This run uses the ASAP7 PDK with modified .lib files. The gates' delay, capacitance and power values were changed, so the results differ from those of the original ASAP7. The other PDK files (.lef, .gds, wire RC) are unchanged.

**src/rtl/cargador_de_programa.sv**
```systemverilog
// Purpose : program loader; reassembles 9-bit instruction words from a framed host byte stream into program RAM.
// Latency : header strobe -> busy/cpu_hold next cycle; HI strobe -> mem_we next cycle; CHK strobe -> done next cycle.
// Backpressure: none; one byte per cycle (back-to-back strobes) is always accepted, bytes in FIN are dropped.
//
// Optional feature macro: CARGADOR_CHECKSUM_EN (defined = trailing XOR checksum byte required).
//
// Ports:
//   i_clk, i_rst        clock, synchronous active-high reset
//   i_byte_in/_valid    received byte and its one-cycle strobe
//   o_mem_we/_addr/_data program RAM write port (registered, one-cycle we pulse)
//   o_cpu_hold          stalls the CPU while a load is in progress or has failed
//   o_busy              frame in progress
//   o_done              one-cycle pulse on successful frame completion
//   o_error             sticky frame error, cleared by the next header byte
module cargador_de_programa #(
    parameter int ADDR_W = 8
) (
    input  logic              i_clk,
    input  logic              i_rst,
    input  logic [7:0]        i_byte_in,
    input  logic              i_byte_valid,
    output logic              o_mem_we,
    output logic [ADDR_W-1:0] o_mem_addr,
    output logic [8:0]        o_mem_data,
    output logic              o_cpu_hold,
    output logic              o_busy,
    output logic              o_done,
    output logic              o_error
);

    localparam logic [7:0]  HEADER    = 8'hA5;
    // Largest legal instruction count, kept wide enough to hold 2^ADDR_W.
    localparam logic [32:0] MAX_WORDS = 33'd1 << ADDR_W;

`ifdef CARGADOR_CHECKSUM_EN
    typedef enum logic [2:0] {
        S_IDLE, S_COUNT, S_LO, S_HI, S_CHK, S_FIN, S_ERR
    } state_t;
`else
    typedef enum logic [2:0] {
        S_IDLE, S_COUNT, S_LO, S_HI, S_FIN, S_ERR
    } state_t;
`endif

    state_t            r_state;
    logic [7:0]        r_cnt;
    logic [7:0]        r_lo;
    logic              r_mem_we;
    logic [ADDR_W-1:0] r_mem_addr;
    logic [8:0]        r_mem_data;
    logic              r_cpu_hold;
    logic              r_busy;
    logic              r_done;
    logic              r_error;
`ifdef CARGADOR_CHECKSUM_EN
    logic [7:0]        r_chk;
`endif

    logic w_hdr;
    logic w_count_bad;
    logic w_hi_bad;

    assign w_hdr       = i_byte_valid && (i_byte_in == HEADER);
    assign w_count_bad = (i_byte_in == 8'd0) || ({25'd0, i_byte_in} > MAX_WORDS);
    assign w_hi_bad    = (i_byte_in[7:1] != 7'd0);

    always_ff @(posedge i_clk) begin
        if (i_rst) begin
            r_state    <= S_IDLE;
            r_cnt      <= 8'd0;
            r_lo       <= 8'd0;
            r_mem_we   <= 1'b0;
            r_mem_addr <= '0;
            r_mem_data <= 9'd0;
            r_cpu_hold <= 1'b0;
            r_busy     <= 1'b0;
            r_done     <= 1'b0;
            r_error    <= 1'b0;
`ifdef CARGADOR_CHECKSUM_EN
            r_chk      <= 8'd0;
`endif
        end else begin
            r_mem_we <= 1'b0;
            r_done   <= 1'b0;

            // Address advances during the write cycle so the next address
            // is visible one cycle after the write pulse.
            if (r_mem_we) begin
                r_mem_addr <= r_mem_addr + 1'b1;
            end

            case (r_state)
                // ERR re-arms on a header exactly like IDLE; hold stays up
                // in ERR until that happens because RAM contents are partial.
                S_IDLE, S_ERR: begin
                    if (w_hdr) begin
                        r_state    <= S_COUNT;
                        r_busy     <= 1'b1;
                        r_cpu_hold <= 1'b1;
                        r_error    <= 1'b0;
                        r_mem_addr <= '0;
`ifdef CARGADOR_CHECKSUM_EN
                        r_chk      <= 8'd0;
`endif
                    end
                end

                S_COUNT: begin
                    if (i_byte_valid) begin
                        if (w_count_bad) begin
                            r_state <= S_ERR;
                            r_error <= 1'b1;
                            r_busy  <= 1'b0;
                        end else begin
                            r_state <= S_LO;
                            r_cnt   <= i_byte_in;
`ifdef CARGADOR_CHECKSUM_EN
                            r_chk   <= r_chk ^ i_byte_in;
`endif
                        end
                    end
                end

                S_LO: begin
                    if (i_byte_valid) begin
                        r_state <= S_HI;
                        r_lo    <= i_byte_in;
`ifdef CARGADOR_CHECKSUM_EN
                        r_chk   <= r_chk ^ i_byte_in;
`endif
                    end
                end

                S_HI: begin
                    if (i_byte_valid) begin
                        if (w_hi_bad) begin
                            r_state <= S_ERR;
                            r_error <= 1'b1;
                            r_busy  <= 1'b0;
                        end else begin
                            r_mem_we   <= 1'b1;
                            r_mem_data <= {i_byte_in[0], r_lo};
                            r_cnt      <= r_cnt - 8'd1;
`ifdef CARGADOR_CHECKSUM_EN
                            r_chk      <= r_chk ^ i_byte_in;
`endif
                            if (r_cnt == 8'd1) begin
`ifdef CARGADOR_CHECKSUM_EN
                                r_state <= S_CHK;
`else
                                r_state <= S_FIN;
`endif
                            end else begin
                                r_state <= S_LO;
                            end
                        end
                    end
                end

`ifdef CARGADOR_CHECKSUM_EN
                S_CHK: begin
                    if (i_byte_valid) begin
                        if (i_byte_in == r_chk) begin
                            // Release the CPU together with done; FIN only
                            // swallows one cycle of traffic afterwards.
                            r_state    <= S_FIN;
                            r_done     <= 1'b1;
                            r_busy     <= 1'b0;
                            r_cpu_hold <= 1'b0;
                        end else begin
                            r_state <= S_ERR;
                            r_error <= 1'b1;
                            r_busy  <= 1'b0;
                        end
                    end
                end

                S_FIN: begin
                    r_state <= S_IDLE;
                end
`else
                // Without a checksum FIN is entered straight from the last
                // HI byte, so done lands one cycle after the final write.
                S_FIN: begin
                    r_state    <= S_IDLE;
                    r_done     <= 1'b1;
                    r_busy     <= 1'b0;
                    r_cpu_hold <= 1'b0;
                end
`endif

                default: begin
                    r_state <= S_IDLE;
                end
            endcase
        end
    end

    assign o_mem_we   = r_mem_we;
    assign o_mem_addr = r_mem_addr;
    assign o_mem_data = r_mem_data;
    assign o_cpu_hold = r_cpu_hold;
    assign o_busy     = r_busy;
    assign o_done     = r_done;
    assign o_error    = r_error;

endmodule

```
**config.mk**
```make
export PLATFORM = asap7
export DESIGN_NAME = cargador_de_programa
export DESIGN_NICKNAME = d
export VERILOG_FILES = /design/src/rtl/cargador_de_programa.sv
export SDC_FILE = /design/constraint.sdc
export NUM_CORES = 1
export LEC_CHECK = 0
export ABC_AREA = 1
export BC_NLDM_LIB_FILES = /design/modified/asap7sc7p5t_AO_RVT_FF_nldm_211120.lib /design/modified/asap7sc7p5t_INVBUF_RVT_FF_nldm_220122.lib /design/modified/asap7sc7p5t_OA_RVT_FF_nldm_211120.lib /design/modified/asap7sc7p5t_SIMPLE_RVT_FF_nldm_211120.lib /design/modified/asap7sc7p5t_SEQ_RVT_FF_nldm_220123.lib
export BUFFER_PORTS_ARGS = -buffer_cell BUFx2_ASAP7_75t_R
export CAP_MARGIN = 40
export CORE_ASPECT_RATIO = 0.8
export CORE_UTILIZATION = 46
export CORNER = BC
export DETAILED_ROUTE_END_ITERATION = 16
export PLACE_DENSITY = 0.78
export SLEW_MARGIN = 20
export SYNTH_ARGS = -nofsm -noshare
export SYNTH_HDL_FRONTEND = slang
export SYNTH_SLANG_ARGS = --single-unit
```
**constraint.sdc**
```tcl
# times in ps, capacitances in fF
create_clock -name i_clk -period 200 [get_ports i_clk]
set_clock_uncertainty 5 [all_clocks]
set_input_delay 60 -clock i_clk [delete_from_list [all_inputs] [get_ports i_clk]]
set_output_delay 60 -clock i_clk [all_outputs]
set_load 1 [all_outputs]
```
**asap7_excerpts/config.mk**
```make
# From asap7/config.mk (excerpt)
# A value set with ?= is a default, which the design's own settings replace.
export DONT_USE_CELLS          = *x1p*_ASAP7* *xp*_ASAP7*
export DONT_USE_CELLS          += SDF* ICG*
export IO_PLACER_H             ?= M4
export IO_PLACER_V             ?= M5
export PLACE_DENSITY ?= 0.60
export MIN_ROUTING_LAYER       ?= M2
export MIN_CLK_ROUTING_LAYER   ?= M4
export MAX_ROUTING_LAYER       ?= M7
```
**asap7_excerpts/tech.lef**
```lef
# From asap7/lef/asap7_tech_1x_201209.lef (excerpt)
LAYER M2
  TYPE ROUTING ;
  DIRECTION HORIZONTAL ;
  WIDTH 0.018 ;
  PITCH 0.045 0.036 ;
END M2
LAYER M3
  TYPE ROUTING ;
  DIRECTION VERTICAL ;
  PITCH 0.036 ;
  WIDTH 0.018 ;
END M3
LAYER M4
  TYPE ROUTING ;
  DIRECTION HORIZONTAL ;
  PITCH 0.048 ;
  WIDTH 0.024 ;
END M4
LAYER M5
  TYPE ROUTING ;
  DIRECTION VERTICAL ;
  PITCH 0.048 ;
  WIDTH 0.024 ;
END M5
LAYER M6
  TYPE ROUTING ;
  DIRECTION HORIZONTAL ;
  PITCH 0.064 ;
  WIDTH 0.032 ;
END M6
LAYER M7
  TYPE ROUTING ;
  DIRECTION VERTICAL ;
  PITCH 0.064 ;
  WIDTH 0.032 ;
  TYPE ROUTING ;
  DIRECTION VERTICAL ;
END M7
# From asap7/lef/asap7sc7p5t_28_R_1x_220121a.lef (excerpt)
SITE asap7sc7p5t
  CLASS CORE ;
  SIZE 0.054 BY 0.270 ;
END asap7sc7p5t
```
**asap7_excerpts/setRC.tcl**
```tcl
# From asap7/setRC.tcl (excerpt)
# Resistance in kohm and capacitance in fF, per um of wire. Final timing uses extracted values instead.
set_layer_rc -layer M2 -resistance 4.62311E-02 -capacitance 1.84542E-01
set_layer_rc -layer M3 -resistance 3.63251E-02 -capacitance 1.53955E-01
set_layer_rc -layer M4 -resistance 2.03083E-02 -capacitance 1.89434E-01
set_layer_rc -layer M5 -resistance 1.93005E-02 -capacitance 1.71593E-01
set_layer_rc -layer M6 -resistance 1.18619E-02 -capacitance 1.76146E-01
set_layer_rc -layer M7 -resistance 1.25311E-02 -capacitance 1.47030E-01
set_wire_rc -signal -resistance 3.23151E-02 -capacitance 1.73323E-01
set_wire_rc -clock -resistance 5.13971E-02 -capacitance 1.44549E-01
```
**asap7_excerpts/modified/cells.lib**
```liberty
/* modified .lib (not the original values) */
/* Excerpt of the modified library that the flow read. Cells: for some kinds of gate, the type with
   the most total area after synthesis (run 1). It also covers part of the worst setup path after
   synthesis (run 1). Some of that path's arcs have their delay table, with only the index points
   near the path's slews and loads. Of an arc's conditions, only those that set its delay on the
   path are kept. The other tables are samples, cut to their first index points. All files have the
   units and conditions of the first. Everything else is left out. */
/* /design/modified/asap7sc7p5t_AO_RVT_FF_nldm_211120.lib (modified) */
library (asap7sc7p5t_AO_RVT_FF_nldm_211120) {
  delay_model : table_lookup;
  capacitive_load_unit (1,ff);
  leakage_power_unit : "1pW";
  time_unit : "1ps";
  voltage_unit : "1V";
  nom_voltage : 0.77;
  lu_table_template (delay_template_7x7_x1) {
    variable_1 : input_net_transition;
    variable_2 : total_output_net_capacitance;
  }
  cell (AOI21x1_ASAP7_75t_R) {
    area : 0.11664;
    leakage_power () {
      value : 129.268;
    }
    pin (Y) {
      direction : output;
      function : "(!A1 * !B) + (!A2 * !B)";
      max_capacitance : 23.04;
      timing () {
        related_pin : "A2";
        timing_sense : negative_unate;
        timing_type : combinational;
        cell_rise (delay_template_7x7_x1) {
          index_1 ("5, 10, 20");
          index_2 ("0.72, 1.44, 2.88");
          values ( \
            "4.39405, 5.47401, 7.62068", \
            "5.08977, 6.18442, 8.32926", \
            "6.13901, 7.40376, 9.72248" \
          );
        }
      }
    }
    pin (A1) {
      direction : input;
      capacitance : 1.28938;
      rise_capacitance : 1.27221;
      fall_capacitance : 1.28938;
    }
    pin (A2) {
      direction : input;
      capacitance : 1.13336;
      rise_capacitance : 1.13239;
      fall_capacitance : 1.13336;
    }
    pin (B) {
      direction : input;
      capacitance : 1.29128;
      rise_capacitance : 1.29128;
      fall_capacitance : 1.2887;
    }
  }
}
/* /design/modified/asap7sc7p5t_INVBUF_RVT_FF_nldm_220122.lib (modified) */
library (asap7sc7p5t_INVBUF_RVT_FF_nldm_211120) {
  lu_table_template (delay_template_7x7_x1) {
    variable_1 : input_net_transition;
    variable_2 : total_output_net_capacitance;
  }
  cell (BUFx2_ASAP7_75t_R) {
    area : 0.0729;
    leakage_power () {
      value : 95.6765;
    }
    pin (Y) {
      direction : output;
      function : "A";
      max_capacitance : 92.16;
      timing () {
        related_pin : "A";
        timing_sense : positive_unate;
        timing_type : combinational;
        cell_rise (delay_template_7x7_x1) {
          index_1 ("5, 10");
          index_2 ("1.44, 2.88");
          values ( \
            "8.9831, 10.6021", \
            "10.0625, 11.6773" \
          );
        }
      }
    }
    pin (A) {
      direction : input;
      capacitance : 0.703991;
      rise_capacitance : 0.703991;
      fall_capacitance : 0.703581;
    }
  }
  cell (INVx1_ASAP7_75t_R) {
    area : 0.04374;
    leakage_power () {
      value : 49.2505;
    }
    pin (Y) {
      direction : output;
      function : "!A";
      max_capacitance : 46.08;
      timing () {
        related_pin : "A";
        timing_sense : negative_unate;
        timing_type : combinational;
        cell_rise (delay_template_7x7_x1) {
          index_1 ("5, 10, 20");
          index_2 ("0.72, 1.44, 2.88");
          values ( \
            "4.22141, 5.82654, 8.96965", \
            "5.42272, 7.19338, 10.3223", \
            "7.1228, 9.47477, 13.1809" \
          );
        }
      }
    }
    pin (A) {
      direction : input;
      capacitance : 0.642693;
      rise_capacitance : 0.642657;
      fall_capacitance : 0.642693;
    }
  }
}
/* /design/modified/asap7sc7p5t_OA_RVT_FF_nldm_211120.lib (modified) */
library (asap7sc7p5t_OA_RVT_FF_nldm_211120) {
  lu_table_template (delay_template_7x7_x1) {
    variable_1 : input_net_transition;
    variable_2 : total_output_net_capacitance;
  }
  power_lut_template (power_template_7x7_x1) {
    variable_1 : input_transition_time;
    variable_2 : total_output_net_capacitance;
  }
  cell (OA21x2_ASAP7_75t_R) {
    area : 0.10206;
    leakage_power () {
      value : 219.027;
    }
    pin (Y) {
      direction : output;
      function : "(A1 * B) + (A2 * B)";
      max_capacitance : 92.16;
      internal_power () {
        related_pin : "B";
        when : "(!A1 * A2)";
        rise_power (power_template_7x7_x1) {
          index_1 ("5, 10, 20");
          index_2 ("1.44, 2.88, 5.76");
          values ( \
            "0.123816, 0.129546, 0.135931", \
            "0.120452, 0.125801, 0.132526", \
            "0.117739, 0.121568, 0.123926" \
          );
        }
      }
    }
    pin (A1) {
      direction : input;
      capacitance : 0.562705;
      rise_capacitance : 0.555209;
      fall_capacitance : 0.562705;
    }
    pin (A2) {
      direction : input;
      capacitance : 0.590126;
      rise_capacitance : 0.590126;
      fall_capacitance : 0.590063;
    }
    pin (B) {
      direction : input;
      capacitance : 0.579052;
      rise_capacitance : 0.579052;
      fall_capacitance : 0.572619;
    }
  }
  cell (OAI21x1_ASAP7_75t_R) {
    area : 0.11664;
    pin (Y) {
      direction : output;
      function : "(!A1 * !A2) + (!B)";
      max_capacitance : 46.08;
      timing () {
        related_pin : "B";
        timing_sense : negative_unate;
        timing_type : combinational;
        when : "(!A1 * A2)";
        cell_fall (delay_template_7x7_x1) {
          index_1 ("10, 20, 40, 80");
          index_2 ("0.72, 1.44");
          values ( \
            "4.3591, 5.24566", \
            "5.41517, 6.57378", \
            "6.77891, 8.29153", \
            "8.50965, 10.3994" \
          );
        }
      }
    }
    pin (A1) {
      direction : input;
      capacitance : 1.12768;
      rise_capacitance : 1.12768;
      fall_capacitance : 1.11468;
    }
    pin (A2) {
      direction : input;
      capacitance : 0.981817;
      rise_capacitance : 0.980625;
      fall_capacitance : 0.981817;
    }
    pin (B) {
      direction : input;
      capacitance : 1.25479;
      rise_capacitance : 1.25423;
      fall_capacitance : 1.25479;
    }
  }
}
/* /design/modified/asap7sc7p5t_SIMPLE_RVT_FF_nldm_211120.lib (modified) */
library (asap7sc7p5t_SIMPLE_RVT_FF_nldm_250407) {
  lu_table_template (delay_template_7x7) {
    variable_1 : input_net_transition;
    variable_2 : total_output_net_capacitance;
  }
  power_lut_template (power_template_7x7) {
    variable_1 : input_transition_time;
    variable_2 : total_output_net_capacitance;
  }
  cell (AND2x2_ASAP7_75t_R) {
    area : 0.08748;
    cell_leakage_power : 133.429;
    leakage_power () {
      value : 133.429;
    }
    pin (Y) {
      direction : output;
      function : "(A * B)";
      max_capacitance : 92.16;
      timing () {
        related_pin : "A";
        timing_sense : positive_unate;
        timing_type : combinational;
        cell_rise (delay_template_7x7) {
          index_1 ("5, 10, 20");
          index_2 ("1.44, 2.88");
          values ( \
            "14.3666, 16.8266", \
            "15.3255, 17.7832", \
            "17.0369, 19.5076" \
          );
        }
      }
    }
    pin (A) {
      direction : input;
      capacitance : 0.480698;
      rise_capacitance : 0.480698;
      fall_capacitance : 0.471101;
    }
    pin (B) {
      direction : input;
      capacitance : 0.490459;
      rise_capacitance : 0.489718;
      fall_capacitance : 0.490459;
    }
  }
  cell (NAND2x1_ASAP7_75t_R) {
    area : 0.08748;
    cell_leakage_power : 87.6274;
    leakage_power () {
      value : 87.6274;
    }
    pin (Y) {
      direction : output;
      function : "(!A) + (!B)";
      max_capacitance : 46.08;
      timing () {
        related_pin : "A";
        timing_sense : negative_unate;
        timing_type : combinational;
        cell_rise (delay_template_7x7) {
          index_1 ("5, 10");
          index_2 ("1.44, 2.88, 5.76");
          values ( \
            "7.41547, 10.3735, 16.1843", \
            "8.67023, 11.6484, 17.4806" \
          );
        }
      }
    }
    pin (A) {
      direction : input;
      capacitance : 1.13293;
      rise_capacitance : 1.13293;
      fall_capacitance : 1.09758;
    }
    pin (B) {
      direction : input;
      capacitance : 1.13458;
      rise_capacitance : 1.13289;
      fall_capacitance : 1.13458;
    }
  }
  cell (NOR2x1_ASAP7_75t_R) {
    area : 0.08748;
    cell_leakage_power : 41.7443;
    leakage_power () {
      value : 41.7443;
    }
    pin (Y) {
      direction : output;
      function : "(!A * !B)";
      max_capacitance : 46.08;
      timing () {
        related_pin : "B";
        timing_sense : negative_unate;
        timing_type : combinational;
        cell_fall (delay_template_7x7) {
          index_1 ("10, 20");
          index_2 ("1.44, 2.88, 5.76");
          values ( \
            "5.17122, 7.17014, 11.0465", \
            "6.5131, 8.89787, 12.8314" \
          );
        }
      }
      internal_power () {
        related_pin : "B";
        rise_power (power_template_7x7) {
          index_1 ("5, 10");
          index_2 ("0.72, 1.44, 2.88");
          values ( \
            "0.355494, 0.363709, 0.370317", \
            "0.34636, 0.353173, 0.362152" \
          );
        }
      }
    }
    pin (A) {
      direction : input;
      capacitance : 1.1766;
      rise_capacitance : 1.13697;
      fall_capacitance : 1.1766;
    }
    pin (B) {
      direction : input;
      capacitance : 1.19253;
      rise_capacitance : 1.19253;
      fall_capacitance : 1.19041;
    }
  }
  cell (OR2x2_ASAP7_75t_R) {
    area : 0.08748;
    cell_leakage_power : 163.402;
    leakage_power () {
      value : 163.402;
    }
    pin (Y) {
      direction : output;
      function : "(A) + (B)";
      max_capacitance : 92.16;
      timing () {
        related_pin : "A";
        timing_sense : positive_unate;
        timing_type : combinational;
        cell_rise (delay_template_7x7) {
          index_1 ("5, 10, 20");
          index_2 ("1.44, 2.88, 5.76");
          values ( \
            "11.427, 13.3112, 16.6329", \
            "12.6755, 14.5549, 17.8827", \
            "15.0287, 16.908, 20.227" \
          );
        }
      }
    }
    pin (A) {
      direction : input;
      capacitance : 0.648754;
      rise_capacitance : 0.634507;
      fall_capacitance : 0.648754;
    }
    pin (B) {
      direction : input;
      capacitance : 0.646407;
      rise_capacitance : 0.646407;
      fall_capacitance : 0.645762;
    }
  }
  cell (XOR2x2_ASAP7_75t_R) {
    area : 0.16038;
    cell_leakage_power : 160.874;
    leakage_power () {
      value : 160.874;
    }
    pin (Y) {
      direction : output;
      function : "(A * !B) + (!A * B)";
      max_capacitance : 92.16;
      timing () {
        related_pin : "A";
        timing_sense : non_unate;
        timing_type : combinational;
        cell_rise (delay_template_7x7) {
          index_1 ("5, 10");
          index_2 ("1.44, 2.88");
          values ( \
            "18.7767, 20.8782", \
            "19.9694, 22.0742" \
          );
        }
      }
    }
    pin (A) {
      direction : input;
      capacitance : 0.846452;
      rise_capacitance : 0.780911;
      fall_capacitance : 0.846452;
    }
    pin (B) {
      direction : input;
      capacitance : 0.919479;
      rise_capacitance : 0.919479;
      fall_capacitance : 0.91392;
    }
  }
}
/* /design/modified/asap7sc7p5t_SEQ_RVT_FF_nldm_220123.lib (modified) */
library (asap7sc7p5t_SEQ_RVT_FF_nldm_220123) {
  lu_table_template (delay_template_7x7) {
    variable_1 : input_net_transition;
    variable_2 : total_output_net_capacitance;
  }
  power_lut_template (passive_power_template_7x1) {
    variable_1 : input_transition_time;
  }
  cell (DFFHQNx1_ASAP7_75t_R) {
    area : 0.2916;
    leakage_power () {
      value : 146.177;
    }
    pin (QN) {
      direction : output;
      function : "IQN";
      max_capacitance : 46.08;
      timing () {
        related_pin : "CLK";
        timing_sense : non_unate;
        timing_type : rising_edge;
        cell_rise (delay_template_7x7) {
          index_1 ("5, 10, 20");
          index_2 ("0.72, 1.44");
          values ( \
            "24.6411, 27.0729", \
            "25.7893, 28.1921", \
            "27.6609, 30.0942" \
          );
        }
      }
    }
    pin (CLK) {
      direction : input;
      capacitance : 0.626412;
      rise_capacitance : 0.620939;
      fall_capacitance : 0.626412;
      internal_power () {
        when : "(!D * !QN)";
        fall_power (passive_power_template_7x1) {
          index_1 ("5, 10");
          values ( \
            "0.788333, 0.78197" \
          );
        }
      }
    }
    pin (D) {
      direction : input;
      capacitance : 0.74562;
      rise_capacitance : 0.74562;
      fall_capacitance : 0.743107;
    }
    ff (IQN,IQNN) {
      clocked_on : "CLK";
      next_state : "!D";
    }
  }
}
```
(results with the modified .lib)
Word-level counts from Yosys, hierarchy flattened

Index checks and enable logic that the tools add are counted.

$add $sub $neg: 2
Equality and inequality tests: 15
Muxes and demuxes: 31
Bitwise gates (word level): 3
Reduce and logical (&&, ||, !) cells: 17

Operators with widths:

| cell                                                                  | count |
|---|---|
| 8-bit 2-to-1 mux                                                      | 7 |
| 3-bit 2-to-1 mux                                                      | 7 |
| 2-bit inequality test, second input constant                          | 8 |
| 8-bit one-hot mux with 2 select lines                                 | 1 |
| 1-bit 2-to-1 mux                                                      | 12 |
| 3-bit one-hot mux with 4 select lines                                 | 1 |
| 6-bit AND reduction                                                   | 2 |
| 8-bit by 1-bit adder with 8-bit output, second input constant         | 1 |
| 8-bit by 1-bit equality test with 1-bit output, second input constant | 1 |
| 8-bit equality test, second input constant                            | 1 |
| 8-bit logical NOT                                                     | 1 |
| 8-bit by 1-bit subtractor with 8-bit output, second input constant    | 1 |
| 7-bit nonzero test                                                    | 1 |
| 3-bit by 2-bit equality test with 1-bit output, second input constant | 2 |
| 3-bit equality test, second input constant                            | 2 |
| 5-bit AND reduction                                                   | 1 |
| 1-bit one-hot mux with 4 select lines                                 | 1 |
| 2-bit AND reduction                                                   | 2 |
| 4-bit AND reduction                                                   | 1 |
| 2-bit nonzero test                                                    | 2 |
| 4-bit nonzero test                                                    | 1 |
| 3-bit by 1-bit equality test with 1-bit output, second input constant | 1 |
| 3-bit logical NOT                                                     | 1 |
| 1-bit NOT                                                             | 3 |
| other kinds (7)                                                       | 7 |

Flip-flop bits (word level): 41
Bits of input ports: 11
Output and inout port bits: 22

Logic depth before layout (Yosys ltp)

Gate-level depths: netlist (run 1).

Depth in word-level cells: 5
Depth in mapped cells: 10
Depth with buffers taken out: 9

Least setup slack after synthesis (run 1)

Ideal clock, no wire load.

Path kind: input -> register
Start: input port i_byte_in[1]
End: register r_cnt[6]
Library setup time: 11.1 ps
Arrival time: 133.7 ps
Data required time: 183.9 ps
Slack: 50.1 ps
Stages: 8
Path buffers: 0
Cell sequence: NOR2x1 NAND2x1 NOR2x2 NAND2x1 NOR2x1 NOR2x1 OAI21x1 AOI21x1

Cells in the longest elaborated chain, start to end: 3
Elaborated cells between the ends (all ways): 5
Classes of those cells: 2 x eq/ne; 3 x reduce/logical

RTL lines:

| what                                                    | line   | text |
|---|---|---|
| start, declared                                         | 20     | `input logic [7:0] i_byte_in,` |
| 8-bit logical NOT or 7-bit nonzero test (tied branches) | 64, 65 |  |
| 2-bit inequality test (no line)                         | n/a    |  |
| 5-bit AND reduction (no line) (*)                       | n/a    |  |
| end signal, assigned                                    | 116    | `r_cnt <= i_byte_in;` |
| end signal, assigned                                    | 143    | `r_cnt <= r_cnt - 8'd1;` |
| end, declared                                           | 46     | `logic [7:0] r_cnt;` |

Every way passes the cells marked *; elsewhere a longest branch is shown, timed or not.
A chain may end at the register's enable or synchronous reset.

Final worst setup path (run 1)

Start: register r_state[2]
End: register r_mem_data[4], in the netlist o_mem_data[4]

Cells in the longest elaborated chain, start to end: 2

RTL lines:

| what                                           | line | text |
|---|---|---|
| start, declared                                | 45   | `state_t r_state;` |
| start signal, assigned                         | 69   | `r_state <= S_IDLE;` |
| start signal, assigned                         | 97   | `r_state <= S_COUNT;` |
| start signal, assigned                         | 111  | `r_state <= S_ERR;` |
| 3-bit by 2-bit equality test with 1-bit output | 92   | `case (r_state)` |
| 3-bit AND reduction (no line)                  | n/a  |  |
| end signal, assigned                           | 142  | `r_mem_data <= {i_byte_in[0], r_lo};` |
| end, declared                                  | 50   | `logic [8:0] r_mem_data;` |

Every way passes these cells.

Cells and area after synthesis (run 1), for the excerpt's cell types

Instances and area:

| cell type                     | count | area (um2) |
|---|---|---|
| DFFHQNx1                      | 41    | 11.956 |
| NOR2x1                        | 49    | 4.287 |
| OA21x2                        | 39    | 3.980 |
| OAI21x1                       | 24    | 2.799 |
| INVx1                         | 52    | 2.274 |
| AOI21x1                       | 16    | 1.866 |
| NAND2x1                       | 18    | 1.575 |
| XOR2x2                        | 5     | 0.802 |
| BUFx2                         | 4     | 0.292 |
| AND2x2                        | 2     | 0.175 |
| OR2x2                         | 2     | 0.175 |
| types not in the excerpt (17) | 52    | 6.474 |
| all cells                     | 304   | 36.654 |

Slew, load and delay along the worst setup path after synthesis (run 1)

Ideal clock, no wire load.

Path kind: input -> register
Input arrival: 60.0 ps

Arc by arc:

| cell type | pins  | edge in and out | slew at the input (ps) | load (fF) | cell delay (ps) |
|---|---|---|---|---|---|
| NOR2x1    | A->Y  | rise->fall      | 0.0                    | 1.74      | 4.5 |
| NAND2x1   | A->Y  | fall->rise      | 6.9                    | 3.95      | 13.0 |
| NOR2x2    | B->Y  | rise->fall      | 21.7                   | 7.98      | 10.7 |
| NAND2x1   | B->Y  | fall->rise      | 14.8                   | 1.19      | 8.0 |
| NOR2x1    | B->Y  | rise->fall      | 10.6                   | 4.96      | 10.1 |
| NOR2x1    | B->Y  | fall->rise      | 18.0                   | 7.59      | 15.9 |
| OAI21x1   | B->Y  | rise->fall      | 27.1                   | 1.13      | 6.6 |
| AOI21x1   | A2->Y | fall->rise      | 8.0                    | 0.75      | 4.8 |

Arrival time: 133.7 ps
Data required time: 183.9 ps
Slack: 50.1 ps

(results with the modified .lib)
==> impl_summary.md, run 1 <==
Critical path
The arrival time of the worst setup path is between 150 and 200 ps. The signal on the critical path passes through INVx5, NOR2x2, NAND2x2, INVx4, NAND2x2, OR2x2, OA21x2. The largest individual stage delay along the critical path comes from the cell DFFHQNx1_ASAP7_75t_R. The origin of the worst setup path is r_state[2]. Following the worst setup path forward leads to its endpoint at o_mem_data[4].

The largest fanout on the critical path is 11. The sort of element at the end of the critical path is a flip-flop. The reg-to-reg critical path endpoint is o_mem_data[4].

The cell repeated most along the worst path is NAND2x2_ASAP7_75t_R. Data on the critical path is required at its endpoint by roughly 220 ps. The critical register-to-register path startpoint is r_state[2]. In this run the number of cells on the critical path is 7.

The startpoint type of the worst setup path is a flip-flop. The gate family responsible for the most delay along the worst path is simple AND/OR/NAND/NOR gates. The number of buffers and inverters on the critical path is 2. The number of cells on the worst reg-to-reg path is 7. By startpoint and endpoint, the worst setup path is classified as reg -> reg.

On the worst path, the slowest cell contributes a delay of around 36 ps. In this run the register-to-register setup slack is approximately 40 ps.

Cells and area
The number of nets at the end of the flow is 348. For this run, the share of the core covered by cells in the final layout is 0.526. The post-layout instance count excluding filler cells is 396. The count of fill cells added during filler insertion is 437. The fraction of final layout cells with drive strength greater than 1 is 0.322. The final instance area is between 40 and 50 µm².

From synthesis to final layout, the design area changed by 11.7%. The number of diodes added for antenna fixing is 0.

Placement
The cell total after placement is between 300 and 400. The final weighted congestion in routability-driven placement is 0.514. The HPWL after detailed placement is 472 µm. The placed instance area is approximately 40 µm². The worst setup slack after placement is ~30 ps. The port buffer count is 32.

Die
The initial utilization of the core area, before any placement, comes to 0.471. Measured along the x axis, the die boundary spans around 12 µm. The die covers 120 µm². From bottom edge to top edge, the die measures about 10 µm. The initialized floorplan defines 29 standard-cell rows.

For this design the top-level I/O count stands at 33. After floorplanning, the core was sized to cover 77.8 µm².

Detailed routing
The average wire per standard cell is 1.55 µm. The post-route antenna net violation count is 0. Detailed routing placed a total of roughly 280 µm of wire on M3. Using the TritonRoute via totals, the vias-per-cell ratio works out to slightly above 6.

The routed layout has 2,408 vias. The sum of M4 wire segment lengths after detailed routing is between 40 and 50 µm. The routed design has slightly above 600 µm of wire. For this run, design rule violations remaining after detail routing come to 0. The length of routed wiring on M2 is 275 µm. The number of search-and-repair iterations in the first detailed-routing pass is 2. After the first detailed-routing iteration, the DRC count stood at 30.

Job
The count of max-cap constraint violations is 0.

Clocking
CTS built an H-tree with a depth of 2. The clock tree root driver cell is BUFx2_ASAP7_75t_R. The total clock buffers created by CTS is 5. In this run the deepest clock path goes through 2 buffers. Clock-pin slew was measured on the worst setup and hold paths at ~24 ps. The post-CTS resize count is 0.

The clock net sink count is 41. The number of hold buffers added after CTS was 0. The post-CTS setup buffer count is 0. At the later pin of the worst-skew pair, clock insertion delay measures ~31 ps. The CTS tree is built.

Timing
Setup total negative slack on the finished layout was measured at 0 ps. Counting I/O delays and the setup requirement, the final critical path takes ~160 ps. Setup repair after global routing left no endpoint under its margin. Across all hold checks on the routed design, the worst slack comes to between 20 and 25 ps. The max-slew violation total from the final report was 0.

The ratio of final minimum period to clock period is 0.802. The worst slew slack as a fraction of its limit is 0.854. The slew at the pin closest to its max-slew limit is between 40 and 50 ps.

Timing would allow up to around 6200 MHz. The count of final setup violators is 0. Across all setup checks in the final design, the least slack found is about 40 ps. The final count of hold timing violations is 0.

Synthesis
The fraction of post-synthesis cell area in the top cell type by area is 0.326. Synthesis inferred 41 register bits. The number of warnings issued by yosys is 1.

The most used flip-flop cell after synthesis is DFFHQNx1_ASAP7_75t_R. The distinct cell type count of the synthesized netlist is 28. The sequential-to-total area share from yosys stat is 0.326. After synthesis, the cell types taking the most area are DFFHQNx1_ASAP7_75t_R (33%), NOR2x1_ASAP7_75t_R (12%), OA21x2_ASAP7_75t_R (11%). The leading area contributor after synthesis is DFFHQNx1_ASAP7_75t_R. In the synthesized netlist, the cells that appear most often are INVx1_ASAP7_75t_R (52), NOR2x1_ASAP7_75t_R (49), DFFHQNx1_ASAP7_75t_R (41). Counting every net in the synthesized netlist gives ~320.

The most used standard cell by instance count after synthesis is INVx1_ASAP7_75t_R. The mapped cell area is roughly 37 µm². A synthesized cell averages 0.121 µm².

The number of instances in the synthesized netlist is a little over 300. The share of async-settable or async-resettable flops after synthesis is 0.

Global route
The global-route total usage across every layer is 0.0647. Entering global routing, the biggest net connects 19 pins. The global-route congestion overflow total is 0. The first-pass GRT wire length is a little over 1000 µm. The number of global-route vias before repair is approximately 2,300.

Power
In this run the power density over the cells is approximately 17,000 nW/µm². The worst-case IR drop observed on VDD is about 5.7 mV. The static leakage is about 34 nW. The design draws between 600 and 700 µW.

Status
The flow ran to the end, and the final reports show no timing, DRC or antenna violations.

Min path
Counting instances, the worst hold path has a depth of 2. The worst hold path belongs to the class reg -> reg.
-- metal layers --
metal,track usage,share of wire,vias up
M1,-,-,1022
M2,0.159,0.45,1272
M3,0.120,0.45,95
M4,0.0206,0.073,19
M5,0.0158,0.023,0
M6,0,0,0
M7,0,0,-
-- report_power, final --
group	internal (mW)	total (mW)	switching, mW
Clock	0.0870	0.218	0.131
Sequential	0.342	0.349	0.00705
Combinational	0.0348	0.121	0.0859
Total	0.464	0.688	0.224
-- worst min path at each step --
stage	from	end	slack [ps]
2_1_floorplan	o_error	o_error	23
3_3_place_gp	r_cnt[5]	r_cnt[5]	25
3_5_place_dp	o_error	o_error	25
4_1_cts	r_lo[4]	o_mem_data[4]	24
5_1_grt	r_lo[4]	o_mem_data[4]	26
6_report	r_lo[4]	o_mem_data[4]	23
-- logic make-up after synthesis --
group,after synthesis,share of synthesized area
compound gates,94,0.280
flops,41,0.326
xor+xnor,7,0.0306
simple gates,94,0.263
buf+inv,68,0.101
-- cell usage in the layout (no fill, tap or decap), types with 3 or more instances in the layout --
cell,netlist,final
INVx2_ASAP7_75t_R,4,4
OA21x2_ASAP7_75t_R,39,39
BUFx3_ASAP7_75t_R,3,3
AOI21x1_ASAP7_75t_R,16,16
BUFx2_ASAP7_75t_R,4,37
DFFHQNx1_ASAP7_75t_R,41,41
AO21x1_ASAP7_75t_R,11,11
INVx1_ASAP7_75t_R,52,52
NOR2x1_ASAP7_75t_R,49,49
NOR3x1_ASAP7_75t_R,7,7
NAND2x1_ASAP7_75t_R,18,18
OAI21x1_ASAP7_75t_R,24,24
XOR2x2_ASAP7_75t_R,5,5
NAND3x1_ASAP7_75t_R,5,5
NOR2x2_ASAP7_75t_R,7,7
-- registers in the layout, indices dropped and copies added (netlist names) --
register and cells:
o_busy 1, o_cpu_hold 1, o_done 1, o_error 1, o_mem_addr 8, o_mem_data 9, o_mem_we 1, r_cnt 8
r_lo 8, r_state 3
-- worst min-delay path, cell delays in order, from the launching register on --
cell and delay [ps]:
DFFHQNx1_ASAP7_75t_R 27, INVx1_ASAP7_75t_R 5, OA21x2_ASAP7_75t_R 9
-- area by class of cell --
class / instances / area (µm²) / area share
Sequential cell: 41 / 12.0 / 0.292
Clock buffer: 6 / 0.685 / 0.0167
Tap cell: 58 / 1.69 / 0.0413
Clock inverter: 2 / 0.146 / 0.00356
Timing Repair Buffer: 35 / 2.60 / 0.0634
Inverter: 59 / 2.84 / 0.0695
Multi-Input combinational cell: 195 / 21.0 / 0.513
(Power assumes the default switching activity.)
==> run 2: changes to the inputs <==
PLACE_DENSITY = 0.8   (was 0.78)
clock period = 130 ps   (was 200 ps; I/O delays follow)
(results with the modified .lib)
==> impl_summary.md, run 2 (synthesized netlist as in run 1, its figures left out) <==
Status
The run finished with clean final reports.

Clocking
The clock reaches the later pin of the worst-skew pair after 30 ps. The clock edge transition at the registers on the reported setup and hold paths is roughly 26 ps. The H-tree was split into 2 levels.

The CTS tree is built. Buffers inserted during clock tree synthesis total 5. The number of buffers on the longest clock path is 2.

The clock tree root driver cell is BUFx2_ASAP7_75t_R. The clock net sink count is roughly 40.

Placement
The final HPWL from detailed placement is about 530 µm. After detailed placement, the design holds a cell count of ~420. Port buffering added 32 buffers. The final weighted congestion in routability-driven placement is about 0.52.

Min path
The class of the most critical hold timing path is in -> reg. The worst hold path was traced through 3 stages. The end of the worst hold path is r_lo[1]. The startpoint identified for the worst hold timing path is i_byte_in[1].

Cells and area
Compared with the post-synthesis result, the final layout area differs by 19.9%. The repair_antennas step left the layout with diodes totalling 0. Fill cells in the final layout number 409.

In the final layout, the share of cells above drive strength 1 is 0.389. The register with the most flip-flops in the layout has 9 of them. Excluding fillers, the count of instances in the completed layout stands at between 400 and 500. For this run, the post-layout net count is between 300 and 400.

The top cell types in the final layout, fill and taps aside, are INVx1_ASAP7_75t_R (52), NOR2x1_ASAP7_75t_R (49), OA21x2_ASAP7_75t_R (39), DFFHQNx1_ASAP7_75t_R (38), BUFx2_ASAP7_75t_R (36). At the end of the flow the core is filled with cells to 0.565. The library cell used most frequently in the layout, excluding fill and tap cells, is INVx1_ASAP7_75t_R.

Timing
For this run, the top clock speed supported by timing is 7770 MHz. The max-slew violation total from the final report is 0. Setup repair after global routing could not meet its margin everywhere. At the pin with the least slew margin, the transition time is ~43 ps. Dividing the final minimum period by the clock period gives 0.990. Summed over all failing endpoints, the final setup total negative slack is 0 ps. In this run the tightest slew margin relative to its limit is 0.865. The final period demand of the worst path is between 100 and 150 ps. The final count of hold timing violations was 0.

Setup violations remaining at the end of the flow were counted as 0. The tightest hold path in the finished design has a slack of around 16 ps.

Detailed routing
The detailed router placed ~2,600 vias in this run. Dividing the detail-routed via count by the number of cells gives 6.07. The number of DRC violations after detailed routing is 0.

The first detailed-routing pass took 2 iterations. The highest signal layer in the routed design is M5. In this run, the number of DRC markers left after iteration 0 of detailed routing was 8. The wire length reported by the detailed router is 665 µm. The sum of M4 wire segment lengths after detailed routing is around 43 µm.

The average wire per standard cell is approximately 1.6 µm. In this run the remaining antenna-violating nets after routing total 0. The length of routed wiring on M2 is 295 µm. In the detailed route, the total length drawn on M3 is between 300 and 400 µm.

Power
Dividing total power by cell area gives a power density of roughly 23,000 nW/µm². IR analysis of the VDD net gives a maximum drop of about 8.7 mV. The total power after layout is approximately 1.0 mW.

The static leakage is ~38 nW.

Critical path
The largest fanout on the critical path is 4. The arrival time of the worst setup path is ~85 ps. The endpoint identified for the worst register-to-register timing path is r_cnt[1]. STA classifies the critical path startpoint as a flip-flop. The worst setup path is of the reg -> out kind. Data on the critical path is required at its endpoint by ~86 ps. The worst register-to-register path has a depth of 8. The critical register-to-register path startpoint is r_state[2]. The sort of element at the end of the critical path is an output pin. The slack of the worst reg-to-reg path is about 4.3 ps.

Global route
The global-route total usage across every layer is 0.0707. Global routing finished with a remaining overflow of 0. The maximum number of pins on one net before global-route repair is 16. The first global-routing pass estimated around 1100 µm of wire. The number of global-route vias before repair is roughly 2,500.

Die
In this run the horizontal extent of the chip is ~12 µm. The die outline area is ~120 µm². The core box area is 77.8 µm².

Pin placement for this block handled 33 I/O pins. The effective utilization at floorplan is 0.471. The site row count is 29. The height of the die is between 9 and 10 µm.

Job
The count of max-cap constraint violations is 0.
run 2: cell types whose count changed in the layout (fill, tap and decap cells not counted), moves of 2 or more:
cell                  previous run  this run
BUFx3_ASAP7_75t_R                3        33
BUFx6f_ASAP7_75t_R               0         3
DFFHQNx1_ASAP7_75t_R            41        38
DFFHQNx2_ASAP7_75t_R             0         3
INVx3_ASAP7_75t_R                2         0
run 2: worst max path at each step:
stage,end,depth (start not counted),from
floorplan,r_cnt[6],8,i_byte_in[1]
global placement,r_cnt[5],9,i_byte_in[1]
detailed placement,r_cnt[5],9,i_byte_in[1]
CTS,o_mem_addr[3],2,o_mem_addr[3]
global route,o_mem_addr[3],2,o_mem_addr[3]
finish,o_mem_addr[3],2,o_mem_addr[3]
run 2: cell type report:
class,count,area (µm²),share of cell area
well taps,58,1.69,0.0385
multi-input cells,195,21.0,0.478
inverters,59,2.86,0.0650
clock buffers,5,0.365,0.00829
clock inverters,3,0.452,0.0103
flip-flops and latches,41,12.0,0.273
repair buffers,67,5.58,0.127
run 2: timing repair:
action / CTS / global route
gates resized for setup: 3 / 2
endpoints found under the setup margin: 2 / 4
setup buffers: 1 / 4
hold buffers: 0 / 0
run 2: layer usage:
metal / vias to the layer above / track usage
M7: - / 0
M6: 0 / 0
M5: 0 / 0.0148
M4: 17 / 0.0216
M3: 94 / 0.140
M2: 1401 / 0.166
M1: 1086 / -
run 2: per-stage QoR:
step	setup slack [ps]	area (µm²)
2_1_floorplan	1.13	36.7
3_3_place_gp	-3.70	42.6
3_5_place_dp	-4.40	42.6
4_1_cts	-0.796	43.6
5_1_grt	-2.12	44.0
6_report	1.31	44.0
run 2: power by group:
group          leakage, nW  switching, mW  internal, mW
registers             6.70        0.00958         0.526
clock network        0.504          0.201        0.0693
logic                 30.7          0.139        0.0696
total                 37.9          0.349         0.665
run 2: critical path: stages (launching register included):
cell,delay (ps)
DFFHQNx2_ASAP7_75t_R,38
INVx2_ASAP7_75t_R,7
BUFx3_ASAP7_75t_R,9
==> run 3: changes to the inputs <==
==> constraint.sdc (replaced) <==
# times in ps, capacitances in fF
create_clock -name i_clk -period 130 [get_ports i_clk]
set_clock_uncertainty 5 [all_clocks]
set_input_delay 0 -clock i_clk [delete_from_list [all_inputs] [get_ports i_clk]]
set_output_delay 0 -clock i_clk [all_outputs]
set_load 1 [all_outputs]
(results with the modified .lib)
==> impl_summary.md, run 3 (synthesized netlist as in run 1, its figures left out) <==
Status
The run finished with clean final reports.

Critical path
The worst register-to-register path begins at r_state[1]. Setup slack on the worst reg-to-reg path comes out at about 3.7 ps. The worst path required time is around 150 ps. The worst-case reg-to-reg path depth is 7. The sort of element at the end of the critical path is a flip-flop. The worst register-to-register path ends at r_cnt[4]. The startpoint-to-endpoint class of the critical path is reg -> reg. STA puts the critical path data arrival time at roughly 150 ps.

The startpoint type of the worst setup path is a flip-flop. The largest fanout on the critical path is 7.

Timing
For this run, the top clock speed supported by timing is just under 8000 MHz. The worst slew slack as a fraction of its limit is 0.871. The max-slew violation total from the final report came to 0. The final count of hold timing violations is 0. The slew at the pin closest to its max-slew limit is 41.3 ps. The final period demand of the worst path is about 130 ps.

Dividing the final minimum period by the clock period gives 0.971. Setup repair after global routing left no endpoint under its margin. Across all hold checks on the routed design, the worst slack comes to around 1.3 ps.

The setup TNS is 0 ps. The count of final setup violators is 0.

Global route
The global-route congestion overflow total is 0. The number of global-route vias before repair was around 2,500. The first global-routing pass estimated roughly 1100 µm of wire. The maximum number of pins on one net before global-route repair is 19.

In the global route stage, overall resource usage came out at 0.0685.

Cells and area
The layout overhead on the synthesized area is 20.2%. The register with the most flip-flops in the layout has 9 of them. In the layout the commonest cells are BUFx2_ASAP7_75t_R (69), INVx1_ASAP7_75t_R (52), NOR2x1_ASAP7_75t_R (49), DFFHQNx1_ASAP7_75t_R (40), OA21x2_ASAP7_75t_R (39). The number of diodes added for antenna fixing is 0. The library cell used most frequently in the layout, excluding fill and tap cells, is BUFx2_ASAP7_75t_R. The final core area utilization is 0.566. After routing the design area is 44.0 µm². The fraction of final layout cells with drive strength greater than 1 is 0.399. After filler insertion, the fill cell instance count of the layout stands at 400. The post-layout instance count excluding filler cells is ~440.

The number of nets at the end of the flow is between 300 and 400. The multi-input combinational cells in the finished layout cover a total of ~21 µm². Summing all flip-flop and latch instances after layout gives 12.0 µm².

Detailed routing
The routed layout has 2,658 vias. For this run, design rule violations remaining after detail routing come to 0. After detailed routing, the total wire length is 647 µm. After detailed routing, the average wire length per cell comes to ~1.5 µm. For this run, the detailed router's first-pass iteration total came to 2. In this run the remaining antenna-violating nets after routing total 0. The DRC violation total after the first TritonRoute iteration is 35. The ratio of routed vias to standard cells is slightly above 6.

Die
The die is 9.98 µm tall. In this run the standard cell core region covers between 70 and 80 µm². The die is ~12 µm wide.

The site row count is 29. For this design the top-level I/O count stands at 33. The effective utilization at floorplan is 0.471.

The die covers between 100 and 150 µm².

Min path
The class of the most critical hold timing path is in -> reg. Along the worst hold path, the cell count comes to 6. The critical hold path startpoint is i_byte_in[1]. For hold timing, the worst endpoint is r_cnt[1].

Clocking
The number of buffers on the longest clock path is 2. The total clock buffers created by CTS is 5. At the later pin of the worst-skew pair, clock insertion delay measures 31 ps. TritonCTS built the clock tree.

In this run the number of H-tree levels came out at 2. Clock-pin slew was measured on the worst setup and hold paths at between 20 and 25 ps. The clock tree root driver cell is BUFx2_ASAP7_75t_R.

The post-CTS setup buffer count is 0. The clock net sink count is ~40.

Placement
The cell total after placement is just under 400. The final weighted congestion in routability-driven placement is between 0.5 and 0.6. The port buffer count is 32.

The HPWL after detailed placement is about 480 µm. Once placement finished, the instance area stood at roughly 40 µm².

Power
The power density normalized to cell area is 24,500 nW/µm². The static leakage is roughly 37 nW. IR analysis of the VDD net gives a maximum drop of between 7 and 8 mV.

Job
The count of max-cap constraint violations is 0.
==> run 3: cell type report <==
| type | count | area share |
|---|---|---|
| Inverter | 59 | 0.0645 |
| Multi-Input combinational cell | 195 | 0.477 |
| Sequential cell | 41 | 0.272 |
| Timing Repair Buffer | 75 | 0.129 |
| Clock buffer | 6 | 0.0156 |
| Clock inverter | 2 | 0.00331 |
| Tap cell | 58 | 0.0384 |
==> run 3: critical path: stages, from the launching register on <==
cell and delay (ps):
DFFHQNx2_ASAP7_75t_R 41, BUFx3_ASAP7_75t_R 14, NAND2x1_ASAP7_75t_R 15, NOR2x1_ASAP7_75t_R 9, NOR2x1_ASAP7_75t_R 16, OAI21x1_ASAP7_75t_R 6, NOR2x1_ASAP7_75t_R 4, BUFx2_ASAP7_75t_R 8
==> run 3: through the flow <==
stage          setup WS, ps  power (mW)
2_1_floorplan          4.45       0.719
3_3_place_gp           6.02       0.746
3_5_place_dp           5.04       0.748
4_1_cts                2.44        1.08
5_1_grt              0.0312        1.10
6_report               3.72        1.08
==> run 3: worst max-delay path by stage <==
stage,endpoint,slack [ps],cells after the start,startpoint
after floorplan,o_error,4,10,r_state[2]
after global placement,r_lo[7],6,5,r_state[1]
after detailed placement,o_mem_data[3],5,7,r_state[2]
after CTS,r_cnt[4],2,8,r_state[2]
after global routing,r_cnt[4],0.03,7,r_state[1]
final,r_cnt[4],4,7,r_state[1]
==> run 3: power by group <==
group	switching (mW)	internal, mW
logic	0.141	0.0735
registers	0.00974	0.526
clock network	0.194	0.133
total	0.345	0.733
==> run 3: repair_timing <==
| action | CTS | global route |
|---|---|---|
| endpoints found under the setup margin | 0 | 1 |
| endpoints found under the hold margin | 40 | 1 |
| gates resized for setup | 0 | 2 |
| hold buffers | 31 | 1 |
==> run 3: per-layer routing <==
metal | wire length [µm] | vias up | global-route usage
M1 | - | 1102 | -
M2 | 274 | 1418 | 0.165
M3 | 306 | 120 | 0.130
M4 | 55 | 18 | 0.0216
M5 | 11 | 0 | 0.0158
M6 | 0 | 0 | 0
M7 | 0 | - | 0
